This design was run with a modified .lib file in place of the original IHP SG13G2 PDK's. Gate delays, capacitances and power were changed (see the excerpt below), so these are not the results of the original IHP SG13G2. The PDK's .lef, .gds and wire RC files are unchanged.

==> config.mk <==
export PLATFORM = ihp-sg13g2
export DESIGN_NAME = predicate_access_scheduler_flat
export DESIGN_NICKNAME = d
export VERILOG_FILES = /design/src/rtl/predicate_access_scheduler_if.sv /design/src/rtl/predicate_access_scheduler.sv /design/src/flat_wrapper.sv
export SDC_FILE = /design/constraint.sdc
export NUM_CORES = 1
export LEC_CHECK = 0
export ABC_AREA = 1
export BUFFER_PORTS_ARGS = -buffer_cell sg13g2_buf_2
export CORE_AREA = 25 25 142 191
export DETAILED_ROUTE_END_ITERATION = 8
export DIE_AREA = 0 0 167 216
export LIB_FILES = /design/modified/sg13g2_stdcell_typ_1p20V_25C.lib
export PLACE_DENSITY = 0.85
export SETUP_SLACK_MARGIN = 0.05
export SLEW_MARGIN = 40
export SYNTH_ARGS = -nofsm -noshare
export SYNTH_HDL_FRONTEND = slang
export SYNTH_SLANG_ARGS = --single-unit
==> constraint.sdc <==
create_clock -name clk -period 1.68 [get_ports clk]
set_input_delay 0.252 -clock clk [delete_from_list [all_inputs] [get_ports clk]]
set_output_delay 0.252 -clock clk [all_outputs]
set_load 0.01 [all_outputs]
==> src/rtl/predicate_access_scheduler_if.sv <==
// predicate_access_scheduler_if: client handshakes and predicate register block bus of the scheduler
interface predicate_access_scheduler_if #(
  parameter int NUM_LANES = 16,
  parameter int NUM_REGS  = 32,
  parameter int NUM_WARPS = 16
);
  localparam int ADDR_W = $clog2(NUM_REGS);
  localparam int WARP_W = $clog2(NUM_WARPS);
  logic                 wb_valid, wb_ready;
  logic [WARP_W-1:0]    wb_warp;
  logic [ADDR_W-1:0]    wb_addr;
  logic [NUM_LANES-1:0] wb_mask, wb_data;
  logic                 rd_valid, rd_ready;
  logic [WARP_W-1:0]    rd_warp;
  logic [ADDR_W-1:0]    rd_addr0, rd_addr1;
  logic [NUM_LANES-1:0] rd_mask0, rd_mask1;
  logic                 rd_rsp_valid;
  logic [NUM_LANES-1:0] rd_rsp_data0, rd_rsp_data1;
  logic                 clr_valid, clr_ready, clr_done;
  logic [WARP_W-1:0]    clr_warp_in;
  logic [WARP_W-1:0]    pr_warp_selector;
  logic [NUM_LANES-1:0] pr_write_en, pr_wdata;
  logic [ADDR_W-1:0]    pr_waddr, pr_raddr_0, pr_raddr_1;
  logic [NUM_LANES-1:0] pr_read_en_0, pr_read_en_1;
  logic [NUM_LANES-1:0] pr_rdata_0, pr_rdata_1;
  modport slave (
    input  wb_valid, wb_warp, wb_addr, wb_mask, wb_data,
    input  rd_valid, rd_warp, rd_addr0, rd_addr1, rd_mask0, rd_mask1,
    input  clr_valid, clr_warp_in, pr_rdata_0, pr_rdata_1,
    output wb_ready, rd_ready, rd_rsp_valid, rd_rsp_data0, rd_rsp_data1,
    output clr_ready, clr_done, pr_warp_selector, pr_write_en, pr_wdata,
    output pr_waddr, pr_raddr_0, pr_raddr_1, pr_read_en_0, pr_read_en_1
  );
  modport master (
    output wb_valid, wb_warp, wb_addr, wb_mask, wb_data,
    output rd_valid, rd_warp, rd_addr0, rd_addr1, rd_mask0, rd_mask1,
    output clr_valid, clr_warp_in, pr_rdata_0, pr_rdata_1,
    input  wb_ready, rd_ready, rd_rsp_valid, rd_rsp_data0, rd_rsp_data1,
    input  clr_ready, clr_done, pr_warp_selector, pr_write_en, pr_wdata,
    input  pr_waddr, pr_raddr_0, pr_raddr_1, pr_read_en_0, pr_read_en_1
  );
endinterface

==> src/rtl/predicate_access_scheduler.sv <==
// predicate_access_scheduler: arbitrates writeback, issue reads and warp clears onto one predicate block
module predicate_access_scheduler #(
  parameter int NUM_LANES = 16,
  parameter int NUM_REGS  = 32,
  parameter int NUM_WARPS = 16
) (
  input logic clk,
  input logic rst_n,
  predicate_access_scheduler_if.slave bus
);
  localparam int ADDR_W = $clog2(NUM_REGS);
  localparam int WARP_W = $clog2(NUM_WARPS);
  localparam logic [ADDR_W-1:0] LAST = ADDR_W'(NUM_REGS - 1);
  typedef enum logic {IDLE, SWEEP} state_t;
  state_t state, state_nx;
  logic [WARP_W-1:0] clr_warp, w_warp;
  logic [ADDR_W-1:0] clr_addr;
  logic rr, rd_issued;
  logic wb_elig, rd_elig, w_cand, conflict, grant_w, grant_rd, clr_grant;
  // rr: 0 favours the read side, 1 the write side, on a warp conflict
  always_comb begin
    wb_elig   = bus.wb_valid && !(state == SWEEP && bus.wb_warp == clr_warp);
    rd_elig   = bus.rd_valid && !(state == SWEEP && bus.rd_warp == clr_warp);
    w_cand    = wb_elig || state == SWEEP;
    w_warp    = wb_elig ? bus.wb_warp : clr_warp;
    conflict  = rd_elig && w_cand && bus.rd_warp != w_warp;
    grant_rd  = rd_elig && (!conflict || !rr);
    grant_w   = w_cand && (!conflict || rr);
    clr_grant = grant_w && !wb_elig;
    state_nx  = state == IDLE ? (bus.clr_valid ? SWEEP : IDLE)
                              : (clr_grant && clr_addr == LAST ? IDLE : SWEEP);
  end
  assign bus.wb_ready  = grant_w && wb_elig;
  assign bus.rd_ready  = grant_rd;
  assign bus.clr_ready = state == IDLE;
  always_ff @(posedge clk or negedge rst_n)
    if (!rst_n) state <= IDLE;
    else state <= state_nx;
  always_ff @(posedge clk or negedge rst_n)
    if (!rst_n) begin
      clr_warp             <= '0;
      clr_addr             <= '0;
      rr                   <= 1'b0;
      rd_issued            <= 1'b0;
      bus.pr_warp_selector <= '0;
      bus.pr_write_en      <= '0;
      bus.pr_wdata         <= '0;
      bus.pr_waddr         <= '0;
      bus.pr_raddr_0       <= '0;
      bus.pr_raddr_1       <= '0;
      bus.pr_read_en_0     <= '0;
      bus.pr_read_en_1     <= '0;
      bus.rd_rsp_valid     <= 1'b0;
      bus.rd_rsp_data0     <= '0;
      bus.rd_rsp_data1     <= '0;
      bus.clr_done         <= 1'b0;
    end else begin
      if (state == IDLE && bus.clr_valid) begin
        clr_warp <= bus.clr_warp_in;
        clr_addr <= '0;
      end else if (clr_grant) clr_addr <= clr_addr + 1'b1;
      if (conflict) rr <= ~rr;
      bus.pr_write_en <= grant_w ? (wb_elig ? bus.wb_mask : {NUM_LANES{1'b1}}) : '0;
      if (grant_w) begin
        bus.pr_wdata <= wb_elig ? bus.wb_data : '0;
        bus.pr_waddr <= wb_elig ? bus.wb_addr : clr_addr;
      end
      bus.pr_read_en_0 <= grant_rd ? bus.rd_mask0 : '0;
      bus.pr_read_en_1 <= grant_rd ? bus.rd_mask1 : '0;
      if (grant_rd) begin
        bus.pr_raddr_0 <= bus.rd_addr0;
        bus.pr_raddr_1 <= bus.rd_addr1;
      end
      if (grant_w || grant_rd) bus.pr_warp_selector <= grant_w ? w_warp : bus.rd_warp;
      rd_issued        <= grant_rd;
      bus.rd_rsp_valid <= rd_issued;
      bus.rd_rsp_data0 <= bus.pr_rdata_0 & bus.pr_read_en_0;
      bus.rd_rsp_data1 <= bus.pr_rdata_1 & bus.pr_read_en_1;
      bus.clr_done     <= clr_grant && clr_addr == LAST;
    end
endmodule

==> src/flat_wrapper.sv <==
// flat-port wrapper written by rule: the top's interface ports become plain ports
module predicate_access_scheduler_flat 
#(
  parameter int NUM_LANES = 16,
  parameter int NUM_REGS  = 32,
  parameter int NUM_WARPS = 16
)
  (clk, rst_n, bus_wb_valid, bus_wb_warp, bus_wb_addr, bus_wb_mask, bus_wb_data, bus_rd_valid, bus_rd_warp, bus_rd_addr0, bus_rd_addr1, bus_rd_mask0, bus_rd_mask1, bus_clr_valid, bus_clr_warp_in, bus_pr_rdata_0, bus_pr_rdata_1, bus_wb_ready, bus_rd_ready, bus_rd_rsp_valid, bus_rd_rsp_data0, bus_rd_rsp_data1, bus_clr_ready, bus_clr_done, bus_pr_warp_selector, bus_pr_write_en, bus_pr_wdata, bus_pr_waddr, bus_pr_raddr_0, bus_pr_raddr_1, bus_pr_read_en_0, bus_pr_read_en_1);
  predicate_access_scheduler_if #(.NUM_LANES(NUM_LANES), .NUM_REGS(NUM_REGS), .NUM_WARPS(NUM_WARPS)) bus_i ();
  input logic clk;
  input logic rst_n;
  input wire logic [$bits(bus_i.wb_valid)-1:0] bus_wb_valid;
  input wire logic [$bits(bus_i.wb_warp)-1:0] bus_wb_warp;
  input wire logic [$bits(bus_i.wb_addr)-1:0] bus_wb_addr;
  input wire logic [$bits(bus_i.wb_mask)-1:0] bus_wb_mask;
  input wire logic [$bits(bus_i.wb_data)-1:0] bus_wb_data;
  input wire logic [$bits(bus_i.rd_valid)-1:0] bus_rd_valid;
  input wire logic [$bits(bus_i.rd_warp)-1:0] bus_rd_warp;
  input wire logic [$bits(bus_i.rd_addr0)-1:0] bus_rd_addr0;
  input wire logic [$bits(bus_i.rd_addr1)-1:0] bus_rd_addr1;
  input wire logic [$bits(bus_i.rd_mask0)-1:0] bus_rd_mask0;
  input wire logic [$bits(bus_i.rd_mask1)-1:0] bus_rd_mask1;
  input wire logic [$bits(bus_i.clr_valid)-1:0] bus_clr_valid;
  input wire logic [$bits(bus_i.clr_warp_in)-1:0] bus_clr_warp_in;
  input wire logic [$bits(bus_i.pr_rdata_0)-1:0] bus_pr_rdata_0;
  input wire logic [$bits(bus_i.pr_rdata_1)-1:0] bus_pr_rdata_1;
  output wire logic [$bits(bus_i.wb_ready)-1:0] bus_wb_ready;
  output wire logic [$bits(bus_i.rd_ready)-1:0] bus_rd_ready;
  output wire logic [$bits(bus_i.rd_rsp_valid)-1:0] bus_rd_rsp_valid;
  output wire logic [$bits(bus_i.rd_rsp_data0)-1:0] bus_rd_rsp_data0;
  output wire logic [$bits(bus_i.rd_rsp_data1)-1:0] bus_rd_rsp_data1;
  output wire logic [$bits(bus_i.clr_ready)-1:0] bus_clr_ready;
  output wire logic [$bits(bus_i.clr_done)-1:0] bus_clr_done;
  output wire logic [$bits(bus_i.pr_warp_selector)-1:0] bus_pr_warp_selector;
  output wire logic [$bits(bus_i.pr_write_en)-1:0] bus_pr_write_en;
  output wire logic [$bits(bus_i.pr_wdata)-1:0] bus_pr_wdata;
  output wire logic [$bits(bus_i.pr_waddr)-1:0] bus_pr_waddr;
  output wire logic [$bits(bus_i.pr_raddr_0)-1:0] bus_pr_raddr_0;
  output wire logic [$bits(bus_i.pr_raddr_1)-1:0] bus_pr_raddr_1;
  output wire logic [$bits(bus_i.pr_read_en_0)-1:0] bus_pr_read_en_0;
  output wire logic [$bits(bus_i.pr_read_en_1)-1:0] bus_pr_read_en_1;
  assign bus_i.wb_valid = bus_wb_valid;
  assign bus_i.wb_warp = bus_wb_warp;
  assign bus_i.wb_addr = bus_wb_addr;
  assign bus_i.wb_mask = bus_wb_mask;
  assign bus_i.wb_data = bus_wb_data;
  assign bus_i.rd_valid = bus_rd_valid;
  assign bus_i.rd_warp = bus_rd_warp;
  assign bus_i.rd_addr0 = bus_rd_addr0;
  assign bus_i.rd_addr1 = bus_rd_addr1;
  assign bus_i.rd_mask0 = bus_rd_mask0;
  assign bus_i.rd_mask1 = bus_rd_mask1;
  assign bus_i.clr_valid = bus_clr_valid;
  assign bus_i.clr_warp_in = bus_clr_warp_in;
  assign bus_i.pr_rdata_0 = bus_pr_rdata_0;
  assign bus_i.pr_rdata_1 = bus_pr_rdata_1;
  assign bus_wb_ready = bus_i.wb_ready;
  assign bus_rd_ready = bus_i.rd_ready;
  assign bus_rd_rsp_valid = bus_i.rd_rsp_valid;
  assign bus_rd_rsp_data0 = bus_i.rd_rsp_data0;
  assign bus_rd_rsp_data1 = bus_i.rd_rsp_data1;
  assign bus_clr_ready = bus_i.clr_ready;
  assign bus_clr_done = bus_i.clr_done;
  assign bus_pr_warp_selector = bus_i.pr_warp_selector;
  assign bus_pr_write_en = bus_i.pr_write_en;
  assign bus_pr_wdata = bus_i.pr_wdata;
  assign bus_pr_waddr = bus_i.pr_waddr;
  assign bus_pr_raddr_0 = bus_i.pr_raddr_0;
  assign bus_pr_raddr_1 = bus_i.pr_raddr_1;
  assign bus_pr_read_en_0 = bus_i.pr_read_en_0;
  assign bus_pr_read_en_1 = bus_i.pr_read_en_1;
  predicate_access_scheduler #(.NUM_LANES(NUM_LANES), .NUM_REGS(NUM_REGS), .NUM_WARPS(NUM_WARPS)) u_core (.clk(clk), .rst_n(rst_n), .bus(bus_i));
endmodule
==> ihp-sg13g2_excerpts/config.mk <==
# Some lines of ihp-sg13g2/config.mk
# A value set with ?= is a default, which the design's own settings replace.
export DONT_USE_CELLS += \
sg13g2_lgcp_1 \
sg13g2_sighold \
sg13g2_slgcp_1 \
sg13g2_dfrbp_2
export IO_PLACER_V ?= Metal2
export IO_PLACER_H ?= Metal3
export MIN_ROUTING_LAYER    ?= Metal2
export MAX_ROUTING_LAYER    ?= Metal5
==> ihp-sg13g2_excerpts/tech.lef <==
# Some lines of ihp-sg13g2/lef/sg13g2_tech.lef
LAYER Metal1
  TYPE ROUTING ;
  DIRECTION HORIZONTAL ;
  PITCH 0.42 ;
  WIDTH 0.16 ;
END Metal1
LAYER Metal2
  TYPE ROUTING ;
  DIRECTION VERTICAL ;
  PITCH 0.48 ;
  WIDTH 0.20 ;
END Metal2
LAYER Metal3
  TYPE ROUTING ;
  DIRECTION HORIZONTAL ;
  PITCH 0.42 ;
  WIDTH 0.20 ;
END Metal3
LAYER Metal4
  TYPE ROUTING ;
  DIRECTION VERTICAL ;
  PITCH 0.48 ;
  WIDTH 0.20 ;
END Metal4
LAYER Metal5
  TYPE ROUTING ;
  DIRECTION HORIZONTAL ;
  PITCH 0.42 ;
  WIDTH 0.20 ;
END Metal5
# Some lines of ihp-sg13g2/lef/sg13g2_stdcell.lef
SITE CoreSite
  CLASS CORE ;
  SIZE 0.48 BY 3.78 ;
END CoreSite
==> ihp-sg13g2_excerpts/setRC.tcl <==
# Some lines of ihp-sg13g2/setRC.tcl
# Resistance in kohm and capacitance in pF, per um of wire. Final timing uses extracted values instead.
set_layer_rc -layer Metal2 -resistance 2.53519E-03 -capacitance 1.69121E-04
set_layer_rc -layer Metal3 -resistance 1.54329E-03 -capacitance 1.82832E-04
set_layer_rc -layer Metal4 -resistance 6.31424E-04 -capacitance 1.66454E-04
set_layer_rc -layer Metal5 -resistance 6.84051E-04 -capacitance 8.57431E-05
set_wire_rc -signal -resistance 2.07259E-03 -capacitance 1.73072E-04
set_wire_rc -clock -resistance 2.48603E-03 -capacitance 1.44812E-04
==> ihp-sg13g2_excerpts/modified/cells.lib <==
/* modified .lib (not the original values) */
/* Excerpt of the modified library that the flow read. Cells: for some kinds of gate, the type with
   the most instances after synthesis of the first run. Some cells of the worst setup path after
   layout of the first run are included. Some of that path's arcs have their delay table, with only
   the index points near the path's slews and loads. The other tables are samples, cut to their
   first index points. Other cells, attributes and tables are omitted. */
/* /design/modified/sg13g2_stdcell_typ_1p20V_25C.lib (modified) */
library (sg13g2_stdcell_typ_1p20V_25C) {
  delay_model : table_lookup;
  capacitive_load_unit (1,pf);
  leakage_power_unit : "1pW";
  time_unit : "1ns";
  voltage_unit : "1V";
  input_threshold_pct_fall : 50;
  input_threshold_pct_rise : 50;
  nom_voltage : 1.2;
  output_threshold_pct_fall : 50;
  output_threshold_pct_rise : 50;
  slew_lower_threshold_pct_fall : 20;
  slew_lower_threshold_pct_rise : 20;
  slew_upper_threshold_pct_fall : 80;
  slew_upper_threshold_pct_rise : 80;
  power_lut_template (POWER_7x7ds1) {
    variable_1 : input_transition_time;
    variable_2 : total_output_net_capacitance;
  }
  lu_table_template (TIMING_DELAY_7x7ds1) {
    variable_1 : input_net_transition;
    variable_2 : total_output_net_capacitance;
  }
  power_lut_template (passive_POWER_7x1ds1) {
    variable_1 : input_transition_time;
  }
  cell (sg13g2_a21o_1) {
    area : 12.7008;
    cell_leakage_power : 159.879;
    pin (X) {
      direction : "output";
      function : "((A1*A2)+B1)";
      timing () {
        related_pin : "A1";
        timing_sense : positive_unate;
        timing_type : combinational;
        cell_rise (TIMING_DELAY_7x7ds1) {
          index_1 ("0.0186, 0.0966, 0.174");
          index_2 ("0.001, 0.0234");
          values ( \
            "0.0904609, 0.169635", \
            "0.13064, 0.209954", \
            "0.159115, 0.239687" \
          );
        }
      }
    }
    pin (A1) {
      direction : "input";
      capacitance : 0.00331545;
    }
    pin (A2) {
      direction : "input";
      capacitance : 0.00342495;
    }
    pin (B1) {
      direction : "input";
      capacitance : 0.00321059;
    }
  }
  cell (sg13g2_and3_1) {
    area : 12.7008;
    cell_leakage_power : 258.125;
    pin (X) {
      direction : "output";
      function : "(A*B*C)";
      timing () {
        related_pin : "A";
        timing_sense : positive_unate;
        timing_type : combinational;
        cell_rise (TIMING_DELAY_7x7ds1) {
          index_1 ("0.0186, 0.0966");
          index_2 ("0.001, 0.0234");
          values ( \
            "0.0907994, 0.167163", \
            "0.122917, 0.199796" \
          );
        }
      }
    }
    pin (A) {
      direction : "input";
      capacitance : 0.00296679;
    }
    pin (B) {
      direction : "input";
      capacitance : 0.00294186;
    }
    pin (C) {
      direction : "input";
      capacitance : 0.0029513;
    }
  }
  cell (sg13g2_buf_1) {
    area : 7.2576;
    pin (X) {
      direction : "output";
      function : "A";
      timing () {
        related_pin : "A";
        timing_sense : positive_unate;
        timing_type : combinational;
        cell_rise (TIMING_DELAY_7x7ds1) {
          index_1 ("0.0186, 0.0966, 0.174");
          index_2 ("0.001, 0.0234");
          values ( \
            "0.0606351, 0.140684", \
            "0.101229, 0.182058", \
            "0.126621, 0.20835" \
          );
        }
      }
    }
    pin (A) {
      direction : "input";
      capacitance : 0.00244446;
    }
  }
  cell (sg13g2_buf_8) {
    area : 23.5872;
    cell_leakage_power : 1129.08;
    pin (X) {
      direction : "output";
      function : "A";
    }
    pin (A) {
      direction : "input";
      capacitance : 0.00925104;
    }
  }
  cell (sg13g2_dfrbpq_1) {
    area : 48.9888;
    cell_leakage_power : 918.929;
    pin (Q) {
      direction : "output";
      function : "IQ";
    }
    pin (CLK) {
      direction : "input";
      capacitance : 0.00304665;
      internal_power () {
        rise_power (passive_POWER_7x1ds1) {
          index_1 ("0.0186, 0.0966");
          values ( \
            "0.0104945, 0.0101275" \
          );
        }
      }
    }
    pin (D) {
      direction : "input";
      capacitance : 0.00156158;
    }
    pin (RESET_B) {
      direction : "input";
      capacitance : 0.00559533;
    }
    ff (IQ,IQN) {
      clear : "RESET_B'";
      clocked_on : "CLK";
      next_state : "D";
    }
  }
  cell (sg13g2_dfrbpq_2) {
    area : 50.8032;
    pin (Q) {
      direction : "output";
      function : "IQ";
      timing () {
        related_pin : "CLK";
        timing_sense : non_unate;
        timing_type : rising_edge;
        cell_rise (TIMING_DELAY_7x7ds1) {
          index_1 ("0.0186, 0.0966");
          index_2 ("0.001, 0.0468");
          values ( \
            "0.112211, 0.160294", \
            "0.137369, 0.185446" \
          );
        }
      }
    }
    pin (CLK) {
      direction : "input";
      capacitance : 0.00305697;
    }
    pin (D) {
      direction : "input";
      capacitance : 0.00156561;
    }
    pin (RESET_B) {
      direction : "input";
      capacitance : 0.00564379;
    }
    ff (IQ,IQN) {
      clear : "RESET_B'";
      clocked_on : "CLK";
      next_state : "D";
    }
  }
  cell (sg13g2_inv_1) {
    area : 5.4432;
    cell_leakage_power : 95.7649;
    pin (Y) {
      direction : "output";
      function : "!(A)";
      internal_power () {
        related_pin : "A";
        rise_power (POWER_7x7ds1) {
          index_1 ("0.0186, 0.0966, 0.174");
          index_2 ("0.001, 0.0234");
          values ( \
            "0.00142727, 0.00183538", \
            "0.00142684, 0.0016082", \
            "0.00159932, 0.00155584" \
          );
        }
      }
    }
    pin (A) {
      direction : "input";
      capacitance : 0.0030395;
    }
  }
  cell (sg13g2_inv_2) {
    area : 7.2576;
    pin (Y) {
      direction : "output";
      function : "!(A)";
      timing () {
        related_pin : "A";
        timing_sense : negative_unate;
        timing_type : combinational;
        cell_fall (TIMING_DELAY_7x7ds1) {
          index_1 ("0.0186, 0.0966");
          index_2 ("0.001, 0.0468, 0.078");
          values ( \
            "0.018687, 0.0774003, 0.114648", \
            "0.0369555, 0.126629, 0.167443" \
          );
        }
      }
    }
    pin (A) {
      direction : "input";
      capacitance : 0.00601537;
    }
  }
  cell (sg13g2_inv_4) {
    area : 10.8864;
    pin (Y) {
      direction : "output";
      function : "!(A)";
      timing () {
        related_pin : "A";
        timing_sense : negative_unate;
        timing_type : combinational;
        cell_fall (TIMING_DELAY_7x7ds1) {
          index_1 ("0.0186, 0.0966");
          index_2 ("0.001, 0.0936");
          values ( \
            "0.0175658, 0.0778834", \
            "0.0345387, 0.127091" \
          );
        }
      }
    }
    pin (A) {
      direction : "input";
      capacitance : 0.0118944;
    }
  }
  cell (sg13g2_mux2_1) {
    area : 18.144;
    cell_leakage_power : 460.654;
    pin (X) {
      direction : "output";
      function : "(!S*A0)+(S*A1)";
      timing () {
        related_pin : "A0";
        timing_sense : positive_unate;
        timing_type : combinational;
        cell_rise (TIMING_DELAY_7x7ds1) {
          index_1 ("0.0186, 0.0966");
          index_2 ("0.001, 0.0234, 0.039");
          values ( \
            "0.0715415, 0.135491, 0.175688", \
            "0.103701, 0.167952, 0.208236" \
          );
        }
      }
    }
    pin (A0) {
      direction : "input";
      capacitance : 0.00392058;
    }
    pin (A1) {
      direction : "input";
      capacitance : 0.0040673;
    }
    pin (S) {
      direction : "input";
      capacitance : 0.00712094;
    }
  }
  cell (sg13g2_nand2_1) {
    area : 7.2576;
    cell_leakage_power : 128.368;
    pin (Y) {
      direction : "output";
      function : "!(A*B)";
      internal_power () {
        related_pin : "B";
        rise_power (POWER_7x7ds1) {
          index_1 ("0.0186, 0.0966, 0.174");
          index_2 ("0.001, 0.0234, 0.039");
          values ( \
            "0.00126598, 0.00136173, 0.00134571", \
            "0.00116697, 0.00127338, 0.00127676", \
            "0.00124248, 0.00123336, 0.00125745" \
          );
        }
      }
    }
    pin (A) {
      direction : "input";
      capacitance : 0.00285707;
    }
    pin (B) {
      direction : "input";
      capacitance : 0.00294834;
    }
  }
  cell (sg13g2_nand3_1) {
    area : 9.072;
    pin (Y) {
      direction : "output";
      function : "!(A*B*C)";
      timing () {
        related_pin : "B";
        timing_sense : negative_unate;
        timing_type : combinational;
        cell_fall (TIMING_DELAY_7x7ds1) {
          index_1 ("0.0186, 0.0966");
          index_2 ("0.001, 0.0234");
          values ( \
            "0.0367872, 0.130164", \
            "0.0547176, 0.153915" \
          );
        }
      }
    }
    pin (A) {
      direction : "input";
      capacitance : 0.00285097;
    }
    pin (B) {
      direction : "input";
      capacitance : 0.0029794;
    }
    pin (C) {
      direction : "input";
      capacitance : 0.00294938;
    }
  }
  cell (sg13g2_nor2_2) {
    area : 10.8864;
    cell_leakage_power : 194.057;
    pin (Y) {
      direction : "output";
      function : "!(A+B)";
      timing () {
        related_pin : "A";
        timing_sense : negative_unate;
        timing_type : combinational;
        cell_rise (TIMING_DELAY_7x7ds1) {
          index_1 ("0.0186, 0.0966");
          index_2 ("0.001, 0.0234, 0.039");
          values ( \
            "0.0476675, 0.128506, 0.183388", \
            "0.075901, 0.165647, 0.221492" \
          );
        }
      }
    }
    pin (A) {
      direction : "input";
      capacitance : 0.00655775;
    }
    pin (B) {
      direction : "input";
      capacitance : 0.00633288;
    }
  }
  cell (sg13g2_o21ai_1) {
    area : 9.072;
    cell_leakage_power : 183.628;
    pin (Y) {
      direction : "output";
      function : "!((A1+A2)*B1)";
      timing () {
        related_pin : "A1";
        timing_sense : negative_unate;
        timing_type : combinational;
        cell_rise (TIMING_DELAY_7x7ds1) {
          index_1 ("0.0186, 0.0966, 0.174");
          index_2 ("0.001, 0.0234");
          values ( \
            "0.0641678, 0.214682", \
            "0.0915344, 0.245791", \
            "0.109329, 0.272414" \
          );
        }
      }
    }
    pin (A1) {
      direction : "input";
      capacitance : 0.00418072;
    }
    pin (A2) {
      direction : "input";
      capacitance : 0.00414234;
    }
    pin (B1) {
      direction : "input";
      capacitance : 0.00397994;
    }
  }
  cell (sg13g2_xnor2_1) {
    area : 14.5152;
    cell_leakage_power : 259.04;
    pin (Y) {
      direction : "output";
      function : "!(A^B)";
      timing () {
        related_pin : "A";
        timing_sense : non_unate;
        timing_type : combinational;
        cell_rise (TIMING_DELAY_7x7ds1) {
          index_1 ("0.0186, 0.0966, 0.174");
          index_2 ("0.001, 0.0234, 0.039");
          values ( \
            "0.0391652, 0.134219, 0.19897", \
            "0.0589952, 0.15738, 0.222393", \
            "0.071314, 0.177384, 0.242959" \
          );
        }
      }
    }
    pin (A) {
      direction : "input";
      capacitance : 0.00562179;
    }
    pin (B) {
      direction : "input";
      capacitance : 0.00508831;
    }
  }
}
# results with the modified .lib
### After elaboration in Yosys (flattened, before gate mapping)

Index checks and enable logic that the tools add are counted.

| word-level totals | value |
|---|---|
| logic and storage cells | 61 |
| output and inout port bits | 120 |
| bits of input ports | 128 |
| flip-flop bits (word level) | 129 |

| cells by class | value |
|---|---|
| bitwise logic cells | 4 |
| reductions and logical operators | 22 |
| add/subtract/negate cells | 1 |
| equal/unequal tests | 4 |
| mux-type cells | 13 |

Operators by type and width:

| cell | number |
|---|---|
| 16-bit two-way mux | 5 |
| 16-bit bitwise AND | 2 |
| 5-bit two-way mux | 3 |
| 1-bit logical AND | 12 |
| 4-bit == test | 2 |
| 4-bit two-way mux | 2 |
| 5-bit by 1-bit adder with 5-bit output (second input constant) | 1 |
| 5-bit == test (second input constant) | 1 |
| 1-bit logical NOT | 5 |
| 1-bit logical OR | 4 |
| 4-bit inequality test | 1 |
| 1-bit two-way mux | 3 |
| 1-bit NOT | 2 |
| 2-bit nonzero test | 1 |

### Logic depth before layout (Yosys ltp)

Gate-level depths: netlist of the first run.

| logic depth | value |
|---|---|
| depth after elaboration | 14 |
| mapped depth | 17 |
| gate-level depth less buffers | 15 |

### Worst setup path after synthesis of the first run

OpenSTA, ideal clock, no wires.

| path | value |
|---|---|
| path type | input port to output port |
| start point | input bus_wb_valid |
| end point | output bus_wb_ready |
| setup slack | 0.334 ns |
| data arrival time | 1.094 ns |
| cell stages on the path | 11 |
| buffers on the path | 3 |
| cell sequence | buf_8 -> o21ai_1 -> xnor2_1 -> nand4_1 -> inv_1 -> nand2_2 -> nand3_1 -> buf_8 -> nand2_2 -> buf_8 -> inv_1 |

| between the ends | value |
|---|---|
| word-level cells in the longest chain between the ends | 8 |

Ends and longest elaborated chain:

| what | RTL line | source |
|---|---|---|
| start, declared | flat_wrapper.sv:12 | `input wire logic [$bits(bus_i.wb_valid)-1:0] bus_wb_valid;` |
| 1-bit logical AND * | predicate_access_scheduler.sv:22 | `wb_elig = bus.wb_valid && !(state == SWEEP && bus.wb_warp == clr_warp);` |
| 4-bit two-way mux / 1-bit logical OR (equally long branches) | predicate_access_scheduler.sv:25, predicate_access_scheduler.sv:24 |  |
| 4-bit inequality test / 1-bit logical AND (equally long branches) | predicate_access_scheduler.sv:26 | `conflict = rd_elig && w_cand && bus.rd_warp != w_warp;` |
| 1-bit logical AND | predicate_access_scheduler.sv:26 |  |
| 1-bit logical NOT | predicate_access_scheduler.sv:28 | `grant_w = w_cand && (!conflict \|\| rr);` |
| 1-bit logical OR | predicate_access_scheduler.sv:28 |  |
| 1-bit logical AND | predicate_access_scheduler.sv:28 |  |
| 1-bit logical AND * | predicate_access_scheduler.sv:33 | `assign bus.wb_ready = grant_w && wb_elig;` |
| end, declared | flat_wrapper.sv:27 | `output wire logic [$bits(bus_i.wb_ready)-1:0] bus_wb_ready;` |

Mark *: on every way between the ends. The rest lies on a longest branch, timed or not.

### Worst setup path in the final report of the first run

| path | value |
|---|---|
| start point | register u_core.clr_warp[1] |
| end point | output bus_wb_ready |

| between the ends | value |
|---|---|
| word-level cells in the longest chain between the ends | 11 |

Ends and longest elaborated chain:

| what | RTL line | source |
|---|---|---|
| start, declared | predicate_access_scheduler.sv:16 | `logic [WARP_W-1:0] clr_warp, w_warp;` |
| start signal, assigned | predicate_access_scheduler.sv:59 | `clr_warp <= bus.clr_warp_in;` |
| 4-bit == test | predicate_access_scheduler.sv:22 |  |
| 1-bit logical AND | predicate_access_scheduler.sv:22 |  |
| 1-bit logical NOT | predicate_access_scheduler.sv:22 |  |
| 1-bit logical AND | predicate_access_scheduler.sv:22 |  |
| 4-bit two-way mux / 1-bit logical OR (equally long branches) | predicate_access_scheduler.sv:25, predicate_access_scheduler.sv:24 |  |
| 4-bit inequality test / 1-bit logical AND (equally long branches) | predicate_access_scheduler.sv:26 |  |
| 1-bit logical AND | predicate_access_scheduler.sv:26 |  |
| 1-bit logical NOT | predicate_access_scheduler.sv:28 |  |
| 1-bit logical OR | predicate_access_scheduler.sv:28 |  |
| 1-bit logical AND | predicate_access_scheduler.sv:28 |  |
| 1-bit logical AND * | predicate_access_scheduler.sv:33 |  |

Marks and branches as above.

### The excerpt's cells in the synthesized netlist of the first run

Cells by type:

| library cell | number | total area (sq um) |
|---|---|---|
| nand2_1 | 145 | 1052.4 |
| inv_1 | 140 | 762.0 |
| dfrbpq_1 | 129 | 6319.6 |
| o21ai_1 | 52 | 471.7 |
| nand3_1 | 27 | 244.9 |
| buf_8 | 7 | 165.1 |
| mux2_1 | 7 | 127.0 |
| xnor2_1 | 4 | 58.1 |
| inv_2 | 3 | 21.8 |
| buf_1 | 2 | 14.5 |
| a21o_1 | 1 | 12.7 |
| and3_1 | 1 | 12.7 |
| inv_4 | 1 | 10.9 |
| nor2_2 | 1 | 10.9 |
| types not in the excerpt (9) | 29 | 348.4 |
| all cells | 549 | 9632.6 |

### Slew, load and delay along the final worst setup path of the first run

Loads are pin plus wire capacitance. Wire resistance can move a delay away from a plain table lookup.

| launch | value |
|---|---|
| path type | flip-flop to output port |
| clock arrival at the launching flip-flop | 0.4709 ns |

Arcs:

| library cell | arc | transitions | wire delay to the input (ns) | input slew (ns) | load capacitance (pF) | cell delay (ns) |
|---|---|---|---|---|---|---|
| dfrbpq_2 | CLK -> Q | rise -> rise | 0.0000 | 0.0326 | 0.0287 | 0.1456 |
| inv_2 | A -> Y | rise -> fall | 0.0005 | 0.0465 | 0.0116 | 0.0413 |
| nand2_1 | A -> Y | fall -> rise | 0.0000 | 0.0298 | 0.0036 | 0.0232 |
| nand3_1 | C -> Y | rise -> fall | 0.0000 | 0.0209 | 0.0034 | 0.0501 |
| inv_1 | A -> Y | fall -> rise | 0.0000 | 0.0361 | 0.0038 | 0.0362 |
| nand3_1 | B -> Y | rise -> fall | 0.0000 | 0.0284 | 0.0140 | 0.0937 |
| nand2_2 | A -> Y | fall -> rise | 0.0001 | 0.0941 | 0.0225 | 0.0553 |
| buf_1 | A -> X | rise -> rise | 0.0004 | 0.0459 | 0.0136 | 0.1198 |
| inv_2 | A -> Y | rise -> fall | 0.0002 | 0.0777 | 0.0328 | 0.0888 |
| nand2_2 | B -> Y | fall -> rise | 0.0005 | 0.0740 | 0.0271 | 0.0596 |
| inv_4 | A -> Y | rise -> fall | 0.0008 | 0.0513 | 0.0129 | 0.0341 |
| buf_8 | A -> X | fall -> fall | 0.0002 | 0.0226 | 0.0154 | 0.0854 |

| end of the path | value |
|---|---|
| data arrival time | 1.3072 ns |
| data required time | 1.4280 ns |
| setup slack | 0.1208 ns |

# results with the modified .lib
==> results of run 1 <==
-- layer usage --
metal,share of wire [%],up-vias,wire length [microns],track usage [%]
Metal5,0.13,-,47,0
Metal4,6.9,4,2420,0.717
Metal3,41,338,14300,18.1
Metal2,52,2852,18500,34.0
Metal1,-,2649,-,-
-- through the flow --
| stage | total power [mW] | area, sq um |
|---|---|---|
| 5_1_grt | 11.2 | 15500 |
| 3_3_place_gp | 6.50 | 12000 |
| 6_report | 10.9 | 15500 |
| 2_1_floorplan | 5.78 | 9630 |
| 4_1_cts | 10.6 | 15400 |
| 3_5_place_dp | 6.55 | 12000 |
-- cells by family after synthesis --
family / Yosys count / share of synthesized area, %
multiplexers: 8 / 1.53
AND/OR/NAND/NOR: 192 / 15.5
buffers and inverters: 162 / 11.5
flip-flops: 129 / 65.6
XOR/XNOR: 5 / 0.753
AO/OA/AOI/OAI: 53 / 5.03
-- worst min-delay path by stage --
stage,cells after the start,start,endpoint,slack (ns)
6_report,5,bus_rd_warp[3],u_core.bus.pr_warp_selector[3]$_DFFE_PN0P_,0.03
5_1_grt,5,bus_rd_warp[3],u_core.bus.pr_warp_selector[3]$_DFFE_PN0P_,0.03
4_1_cts,5,bus_rd_warp[3],u_core.bus.pr_warp_selector[3]$_DFFE_PN0P_,0.01
3_5_place_dp,0,u_core.rd_issued$_DFF_PN0_,u_core.bus.rd_rsp_valid$_DFF_PN0_,0.12
3_3_place_gp,0,u_core.rd_issued$_DFF_PN0_,u_core.bus.rd_rsp_valid$_DFF_PN0_,0.12
2_1_floorplan,0,u_core.rd_issued$_DFF_PN0_,u_core.bus.rd_rsp_valid$_DFF_PN0_,0.12
-- critical path, stage by stage (launching register included) --
cell      delay [ns]
dfrbpq_2        0.15
inv_2           0.04
nand2_1         0.02
nand3_1         0.05
inv_1           0.04
nand3_1         0.09
nand2_2         0.06
buf_1           0.12
inv_2           0.09
nand2_2         0.06
inv_4           0.03
buf_8           0.09
-- final cells by class --
class	instances	area, sq um	area share [%]
multi-input cells	258	2220	14.3
clock inverters	1	5.44	0.0352
clock buffers	49	1500	9.72
inverters	145	827	5.34
repair buffers	426	4600	29.7
flip-flops and latches	129	6330	40.9
-- registers in the layout, summed over array words and instances (netlist names), 16 cells and up --
register                 cells
u_core.bus.pr_read_en_0     16
u_core.bus.pr_read_en_1     16
u_core.bus.pr_wdata         16
u_core.bus.pr_write_en      16
u_core.bus.rd_rsp_data0     16
u_core.bus.rd_rsp_data1     16
-- cell usage after synthesis --
library cell,n
xor2_1,1
o21ai_1,52
xnor2_1,4
buf_8,7
nor2_2,1
buf_16,1
nand2b_1,11
mux2_1,7
inv_1,140
mux2_2,1
a21o_1,1
inv_8,1
nand2_2,4
buf_2,5
nand3_1,27
inv_4,1
inv_2,3
nand4_1,3
buf_4,2
nand2_1,145
buf_1,2
dfrbpq_1,129
and3_1,1
-- report_power, final --
part | switching, mW | internal, mW | total [mW]
combinational | 1.09 | 0.772 | 1.86
sequential | 0.267 | 4.77 | 5.03
clock | 1.30 | 2.67 | 3.97
total | 2.66 | 8.20 | 10.9
-- repair_timing --
action / in CTS / in global routing
hold buffers: 112 / 0
setup buffers: 2 / 9
gates resized for setup: 5 / 10
pin swaps: 1 / 4
endpoints found under the setup margin: 2 / 2
endpoints found under the hold margin: 112 / 0
==> flow_summary_export.csv, run 1 <==
group,metric,value,unit
sta,rsz0062_at_grt,"no",
sta,tns,0,ns
setup_path,regToRegSetupSlack,0.28,ns
die,die-area,36100,sq um
sta,worst_pin_slew,0.360,ns
global_route,antenna_found_initial,0,
route,drt_iter0_drc,494,
die,pin_count,248,
setup_path,crit_end,"bus_wb_ready",
global_route,grt_max_degree,17,
clocking,cts_buffers,49,
layout,final_common_cell,"buf_2",
clocking,clk_path_buf_depth,3,
route,ant_nets,0,
power,p_per_area,702,nW/um^2
route,wire_per_inst,35.0,microns
placed_design,dp.cells,835,
yosys,synth_area_per_cell,17.5,sq um
die,rows,43,
sta,max-slew-margin-rel,85.7,%
yosys,ys_warn_count,1,
route,route.detailed.drc,0,
setup_path,crit_required,1.43,ns
route,vias_per_cell,5.80,
outcome,status,"finished with violations",
die,core_region_area,18900,sq um
yosys,yosysSeqAreaShare,65.6,%
yosys,synth_area,9630,sq um
placed_design,place_ws,0.211,ns
route,drt_wl_total,35.3,mm
setup_path,r2r_cells,13,
yosys,netlist_instances,549,
layout,post-route-util,82.0,%
clocking,clk_latency,0.48,ns
yosys,synth_area_leaders,"dfrbpq_1, nand2_1, inv_1",
placed_design,place_congestion,0.600,
layout,drive_above_1_share,31.6,%
global_route,grt_overflow_total,0,
layout,finalNonFillerCells,1008,
yosys,synth_top_area_share,65.6,%
sta,holdWs,0.0261,ns
setup_path,arrival,1.31,ns
global_route,grt.total_usage,12.7,%
layout,final_cell_mix,"buf_2, nand2_1, inv_1",
yosys,synth_fp_nets,677,
layout,area_growth,60.7,%
layout,fillCellCount,576,
yosys,ys_ff_latch,129,
global_route,grt_pass1_vias,5483,
power,ir_drop,12.7,mV
setup_path,startpoint_type,"flip-flop",
sta,slew_violations,0,
clocking,cts_tree,"done",
job,maxCapViolations,0,
layout,layout.nets,1137,
sta,fanout_violations,1,
placed_design,hpwl,19.9,mm
die,fp.dieW,167,microns
yosys,synth_area_leader_cell,"dfrbpq_1",
die,die_h,216,microns
global_route,grt_pass1_wl,49.2,mm
setup_path,crit_path_end_kind,"output port",
clocking,ctsRootBufferMaster,"buf_8",
sta,max_clock_freq,641,MHz
sta,hold_violations,0,
placed_design,numPortBuffers,247,
sta,final-setup-viol-count,0,
sta,setup_ws,0.121,ns
worst_hold_path,hp-class,"in2reg",
yosys,synthDistinctLibCells,23,
sta,min_period_over_period,92.8,%
setup_path,crit_path_start,"u_core.clr_warp[1]$_DFFE_PN0P_",
sta,worst_clock_skew,0.0115,ns
clocking,cts_sinks,129,
die,well_tap_count,0,
outcome,violations,"max-fanout violations",
sta,period_minus_slack,1.56,ns
setup_path,r2r_end,"u_core.bus.pr_write_en[9]$_DFF_PN0_",
route,vias,5843,
setup_path,cp_max_fo,5,
power,total_leakage_power,626,nW
clocking,htree_levels,5,
route,first_pass_iters,5,
setup_path,critPathKind,"reg2out",
clocking,path_clk_slew,0.03,ns
setup_path,r2r_start,"u_core.clr_warp[0]$_DFFE_PN0P_",
layout,diodes,0,
die,initial_core_util,51.0,%
No activity file was read; power rests on OpenSTA's default activity.
==> run 2: changes to the inputs <==
- CORE_AREA: 25 25 142 191 -> 25 25 219 126
- DIE_AREA: 0 0 167 216 -> 0 0 244 151
- PLACE_DENSITY: 0.85 -> 0.95
# results with the modified .lib
==> run 2 against run 1 <==
The run ends with max-fanout violations, negative setup slack unresolved. Combinational power up 5%. First-iteration DRC count grew 28%. Register-to-register slack lost 0.16 ns. Final area is 0.25% higher. Wire length down 3.2%. Worst hold slack better by 0.0034 ns. Non-clock buffer count is 4 lower. Via count is 2.4% lower. Clock power decreased by 2%. Total power up 0.47%. Fmax fell by 8.0%. Sequential power hardly changed. Highest routed layer unchanged.
==> flow_summary_export.csv, run 2 (same netlist as run 1, synthesis figures left out) <==
group,metric,value,unit
sta,worst_clock_skew,0.0155,ns
power,p_per_area,703,nW/um^2
setup_path,crit_end,"bus_wb_ready",
layout,area_growth,61.1,%
layout,diodes,0,
route,drt_wl_total,34.1,mm
setup_path,critPathKind,"reg2out",
sta,max-slew-margin-rel,87.2,%
layout,final_cell_mix,"buf_2, inv_1, nand2_1",
job,maxCapViolations,0,
setup_path,crit_path_top_delay_cell,"dfrbpq_2",
die,die_h,151,microns
route,vias_per_cell,5.68,
setup_path,max_stage_delay,0.15,ns
setup_path,crit_path_end_kind,"output port",
sta,worst_pin_slew,0.322,ns
route,vias,5704,
global_route,grt_pass1_vias,5540,
setup_path,crit_path_start,"u_core.clr_warp[1]$_DFFE_PN0P_",
sta,rsz0062_at_grt,"yes",
placed_design,numPortBuffers,247,
route,wire_per_inst,34.0,microns
clocking,clk_path_buf_depth,3,
layout,post-route-util,81.6,%
clocking,path_clk_slew,0.03,ns
placed_design,hpwl,22.0,mm
die,initial_core_util,50.7,%
route,route.metal4.wl,2.52,mm
route,wl_metal2,18.3,mm
die,rows,26,
sta,slew_violations,0,
placed_design,place_congestion,0.604,
sta,fanout_violations,1,
layout,finalNonFillerCells,1004,
placed_design,dp.cells,830,
setup_path,cp_max_fo,4,
outcome,violations,"max-fanout violations, negative setup slack",
setup_path,r2r_end,"u_core.bus.pr_wdata[8]$_DFFE_PN0P_",
clocking,ctsRootBufferMaster,"buf_8",
layout,design_area,15500,sq um
setup_path,arrival,1.44,ns
sta,period_minus_slack,1.69,ns
global_route,grt_pass1_wl,47.9,mm
power,total_leakage_power,627,nW
setup_path,crit_required,1.43,ns
power,ir_drop,15.2,mV
worst_hold_path,hp-class,"in2reg",
route,wl_metal3,13.2,mm
global_route,grt_overflow_total,0,
die,fp.dieW,244,microns
clocking,htree_levels,5,
clocking,clk_latency,0.47,ns
sta,final-setup-viol-count,2,
clocking,cts_tree,"done",
setup_path,r2r_start,"u_core.clr_warp[1]$_DFFE_PN0P_",
setup_path,startpoint_type,"flip-flop",
global_route,grt.total_usage,12.1,%
setup_path,crit_top_cell,"nand3_1",
layout,final_common_cell,"buf_2",
route,first_pass_iters,5,
die,core_region_area,19000,sq um
sta,hold_violations,0,
sta,setup_ws,-0.0146,ns
route,route.detailed.drc,0,
global_route,grt_max_degree,17,
setup_path,path_cells,"inv_4 > nand2_2 > nand3_1 > inv_1 > nand3_1 > buf_1 > nand3_1 > nand3_1 > nand2_2 > nand2_2 > nand3_1 > nand2_2 > inv_4 > buf_8",
setup_path,r2r_cells,17,
layout,drive_above_1_share,33.6,%
route,drt_iter0_drc,633,
die,pin_count,248,
outcome,status,"finished with violations",
layout,layout.nets,1133,
sta,max_clock_freq,590,MHz
setup_path,regToRegSetupSlack,0.12,ns
clocking,cts_sinks,129,
global_route,antenna_found_initial,0,
sta,min_period_over_period,101,%
route,ant_nets,0,
die,well_tap_count,0,
placed_design,place_area,12000,sq um
die,die-area,36800,sq um
clocking,cts_buffers,49,
==> run 2: cell types whose count changed in the layout (fill, tap and decap cells not counted), sizes merged <==
cell	change
buf	-2
dlygate4sd3	-2
==> run 2: worst min-delay path by stage <==
stage / from / to / slack [ns] / depth (start not counted)
after floorplan: u_core.rd_issued$_DFF_PN0_ / u_core.bus.rd_rsp_valid$_DFF_PN0_ / 0.12 / 0
after global placement: u_core.rd_issued$_DFF_PN0_ / u_core.bus.rd_rsp_valid$_DFF_PN0_ / 0.12 / 0
after detailed placement: u_core.rd_issued$_DFF_PN0_ / u_core.bus.rd_rsp_valid$_DFF_PN0_ / 0.13 / 0
after CTS: bus_wb_mask[4] / u_core.bus.pr_write_en[4]$_DFF_PN0_ / 0.009 / 3
after global routing: bus_rd_warp[1] / u_core.bus.pr_warp_selector[1]$_DFFE_PN0P_ / 0.02 / 5
final: bus_clr_valid / u_core.clr_addr[0]$_DFFE_PN0P_ / 0.03 / 5
==> run 2: per-layer routing <==
| layer | up-vias | part of all wire, % | GRT usage [%] |
|---|---|---|---|
| Metal3 | 338 | 39 | 16.5 |
| Metal4 | 13 | 7.4 | 1.77 |
| Metal5 | - | 0.39 | 0 |
| Metal1 | 2644 | - | - |
| Metal2 | 2709 | 54 | 32.2 |
==> run 2: worst max-delay path, delay by kind of cell (launching register included) <==
kind | cells | cell delay [ns]
buffers and inverters | 5 | 0.33
AND/OR/NAND/NOR | 9 | 0.51
flip-flops | 1 | 0.15
==> run 2: report_power, final <==
group	total [mW]	switching (mW)	internal, mW
Combinational	1.96	1.14	0.818
Sequential	5.04	0.275	4.77
Clock	3.91	1.25	2.66
==> run 2: through the flow <==
step	setup WS, ns	total power [mW]	TNS [ns]	hold WS (ns)
floorplan	0.334	5.78	0	0.122
global placement	0.186	6.58	0	0.123
detailed placement	0.0888	6.65	0	0.129
CTS	0.00917	10.7	0	0.00854
global route	-0.116	11.3	-0.225	0.0169
finish	-0.0146	10.9	-0.0225	0.0295
==> run 2: timing repair <==
action	4_1_cts	5_1_grt
setup buffers	9	5
hold buffers	110	0
pin swaps	4	1
setup endpoints to repair	2	43
gates resized for setup	12	11
endpoints found under the hold margin	110	0
==> run 2: cell type report <==
| cell class | instances | area [sq um] |
|---|---|---|
| sequential | 129 | 6330 |
| timing repair buffer | 422 | 4630 |
| fill | 613 | 3490 |
| multi-input combinational | 258 | 2220 |
| clock buffer | 49 | 1500 |
| inverter | 145 | 829 |
| clock inverter | 1 | 5.44 |
==> run 3: changes to the inputs <==
- CORE_AREA: 25 25 219 126 -> 25 25 156 172
- DIE_AREA: 0 0 244 151 -> 0 0 181 197
- SLEW_MARGIN: 40 -> default
# results with the modified .lib
==> run 3 against run 2 <==
The flow finishes with violations (max-fanout violations). Worst hold slack better by 0.0057 ns. Fmax is 4.8% higher. Final area is 0.29% higher. Global-route usage is 1.1 points higher.
==> flow_summary_export.csv, run 3 (same netlist as run 1, synthesis figures left out) <==
group,metric,value,unit
layout,diodes,0,
layout,drive_above_1_share,31.8,%
clocking,htree_levels,5,
layout,post-route-util,83.0,%
die,core_region_area,18800,sq um
worst_hold_path,worst_hold_path.endpoint,"u_core.bus.pr_warp_selector[3]$_DFFE_PN0P_",
setup_path,r2r_cells,16,
placed_design,place_area,12000,sq um
sta,fanout_violations,1,
route,wire_per_inst,35.8,microns
clocking,clk_latency,0.48,ns
global_route,grt_pass1_vias,5572,
sta,worst_clock_skew,0.0123,ns
placed_design,hpwl,21.4,mm
route,drt_iter0_drc,554,
route,ant_nets,0,
job,maxCapViolations,0,
die,well_tap_count,0,
setup_path,regToRegSetupSlack,0.12,ns
setup_path,arrival,1.37,ns
power,total_leakage_power,601,nW
placed_design,place_congestion,0.611,
outcome,violations,"max-fanout violations",
die,die-area,35700,sq um
setup_path,crit_required,1.43,ns
layout,final_common_cell,"buf_2",
die,initial_core_util,51.4,%
worst_hold_path,hold_depth,5,
sta,max-slew-margin-rel,86.9,%
layout,fillCellCount,582,
placed_design,numPortBuffers,247,
route,first_pass_iters,5,
clocking,cts_sinks,129,
sta,period_minus_slack,1.62,ns
setup_path,r2r_end,"u_core.bus.pr_write_en[8]$_DFF_PN0_",
sta,rsz0062_at_grt,"yes",
die,rows,38,
layout,design_area,15600,sq um
route,route.detailed.drc,0,
power,power.total,10.9,mW
sta,worst_pin_slew,0.329,ns
setup_path,critPathKind,"reg2out",
layout,area_growth,61.6,%
layout,layout.nets,1142,
clocking,path_clk_slew,0.03,ns
clocking,cts_buffers,49,
global_route,grt_pass1_wl,50.1,mm
layout,finalNonFillerCells,1013,
global_route,grt.total_usage,13.2,%
power,ir_drop,7.31,mV
die,fp.dieW,181,microns
clocking,ctsRootBufferMaster,"buf_8",
sta,hold_violations,0,
global_route,grt_overflow_total,0,
setup_path,cp_max_fo,6,
sta,final-setup-viol-count,0,
sta,min_period_over_period,96.3,%
worst_hold_path,hp-class,"in2reg",
die,pin_count,248,
setup_path,startpoint_type,"flip-flop",
clocking,clk_path_buf_depth,3,
clocking,cts_tree,"done",
die,die_h,197,microns
route,vias_per_cell,5.87,
route,vias,5948,
layout,final_cell_mix,"buf_2, inv_1, nand2_1",
outcome,status,"finished with violations",
sta,slew_violations,0,
route,drt_wl_total,36.2,mm
worst_hold_path,min_from,"bus_rd_warp[3]",
placed_design,dp.cells,838,
setup_path,crit_path_end_kind,"output port",
setup_path,r2r_start,"u_core.clr_warp[2]$_DFFE_PN0P_",
sta,max_clock_freq,618,MHz
power,p_per_area,703,nW/um^2
global_route,antenna_found_initial,0,
global_route,grt_max_degree,17,
## run 3: cell types whose count changed in the layout (fill, tap and decap cells not counted), sizes merged
cell	change
dlygate4sd3	+1
buf	+8
## run 3: critical path, cell delays in order, from the launching register on
cell      delay, ns
dfrbpq_2       0.15
inv_4          0.04
nand2_2        0.02
nand2_2        0.03
nor2_2         0.06
nand3_1        0.10
nand3_1        0.05
nand3_1        0.09
nand2_1        0.05
nand2_2        0.05
nand3_1        0.04
nand2_2        0.07
inv_8          0.05
buf_16         0.09
## run 3: metal layers
| layer | GRT usage (%) | vias to the layer above | routed length (microns) |
|---|---|---|---|
| Metal4 | 1.62 | 0 | 3520 |
| Metal3 | 16.6 | 416 | 13000 |
| Metal5 | 0 | - | 0 |
| Metal2 | 37.1 | 2875 | 19700 |
| Metal1 | - | 2657 | - |
## run 3: how the worst max path moves through the flow
stage	startpoint	to	slack (ns)	depth (start not counted)
floorplan	bus_wb_valid	bus_wb_ready	0.33	11
global placement	bus_wb_warp[0]	u_core.bus.pr_wdata[14]$_DFFE_PN0P_	0.23	14
detailed placement	bus_wb_warp[2]	u_core.bus.pr_wdata[14]$_DFFE_PN0P_	0.11	16
CTS	u_core.clr_warp[0]$_DFFE_PN0P_	bus_rd_ready	0.05	10
global route	u_core.clr_warp[2]$_DFFE_PN0P_	bus_rd_ready	-0.03	13
finish	u_core.clr_warp[2]$_DFFE_PN0P_	bus_rd_ready	0.06	13
## run 3: repair_timing
action	CTS	global route
resized for setup	6	13
cloned	0	0
setup endpoints to repair	2	7
setup buffers	5	9
pin swaps	2	6
hold buffers	111	0
endpoints found under the hold margin	111	0
## run 3: final cells by class
type	instances	area, sq um	share of cell area, %
inverters	145	833	5.35
clock buffers	49	1500	9.66
multi-input cells	258	2220	14.3
clock inverters	1	5.44	0.0350
flip-flops and latches	129	6330	40.6
repair buffers	431	4680	30.1
## run 3: through the flow
stage          setup slack, ns  setup TNS (ns)  hold slack, ns
6_report                0.0629               0          0.0352
2_1_floorplan            0.334               0           0.122
3_3_place_gp             0.228               0           0.123
4_1_cts                 0.0528               0          0.0124
3_5_place_dp             0.107               0           0.125
5_1_grt                -0.0304         -0.0335          0.0205
## run 3: power by group
group | switching, mW | internal [mW]
sequential | 0.255 | 4.77
clock | 1.34 | 2.66
combinational | 1.12 | 0.794
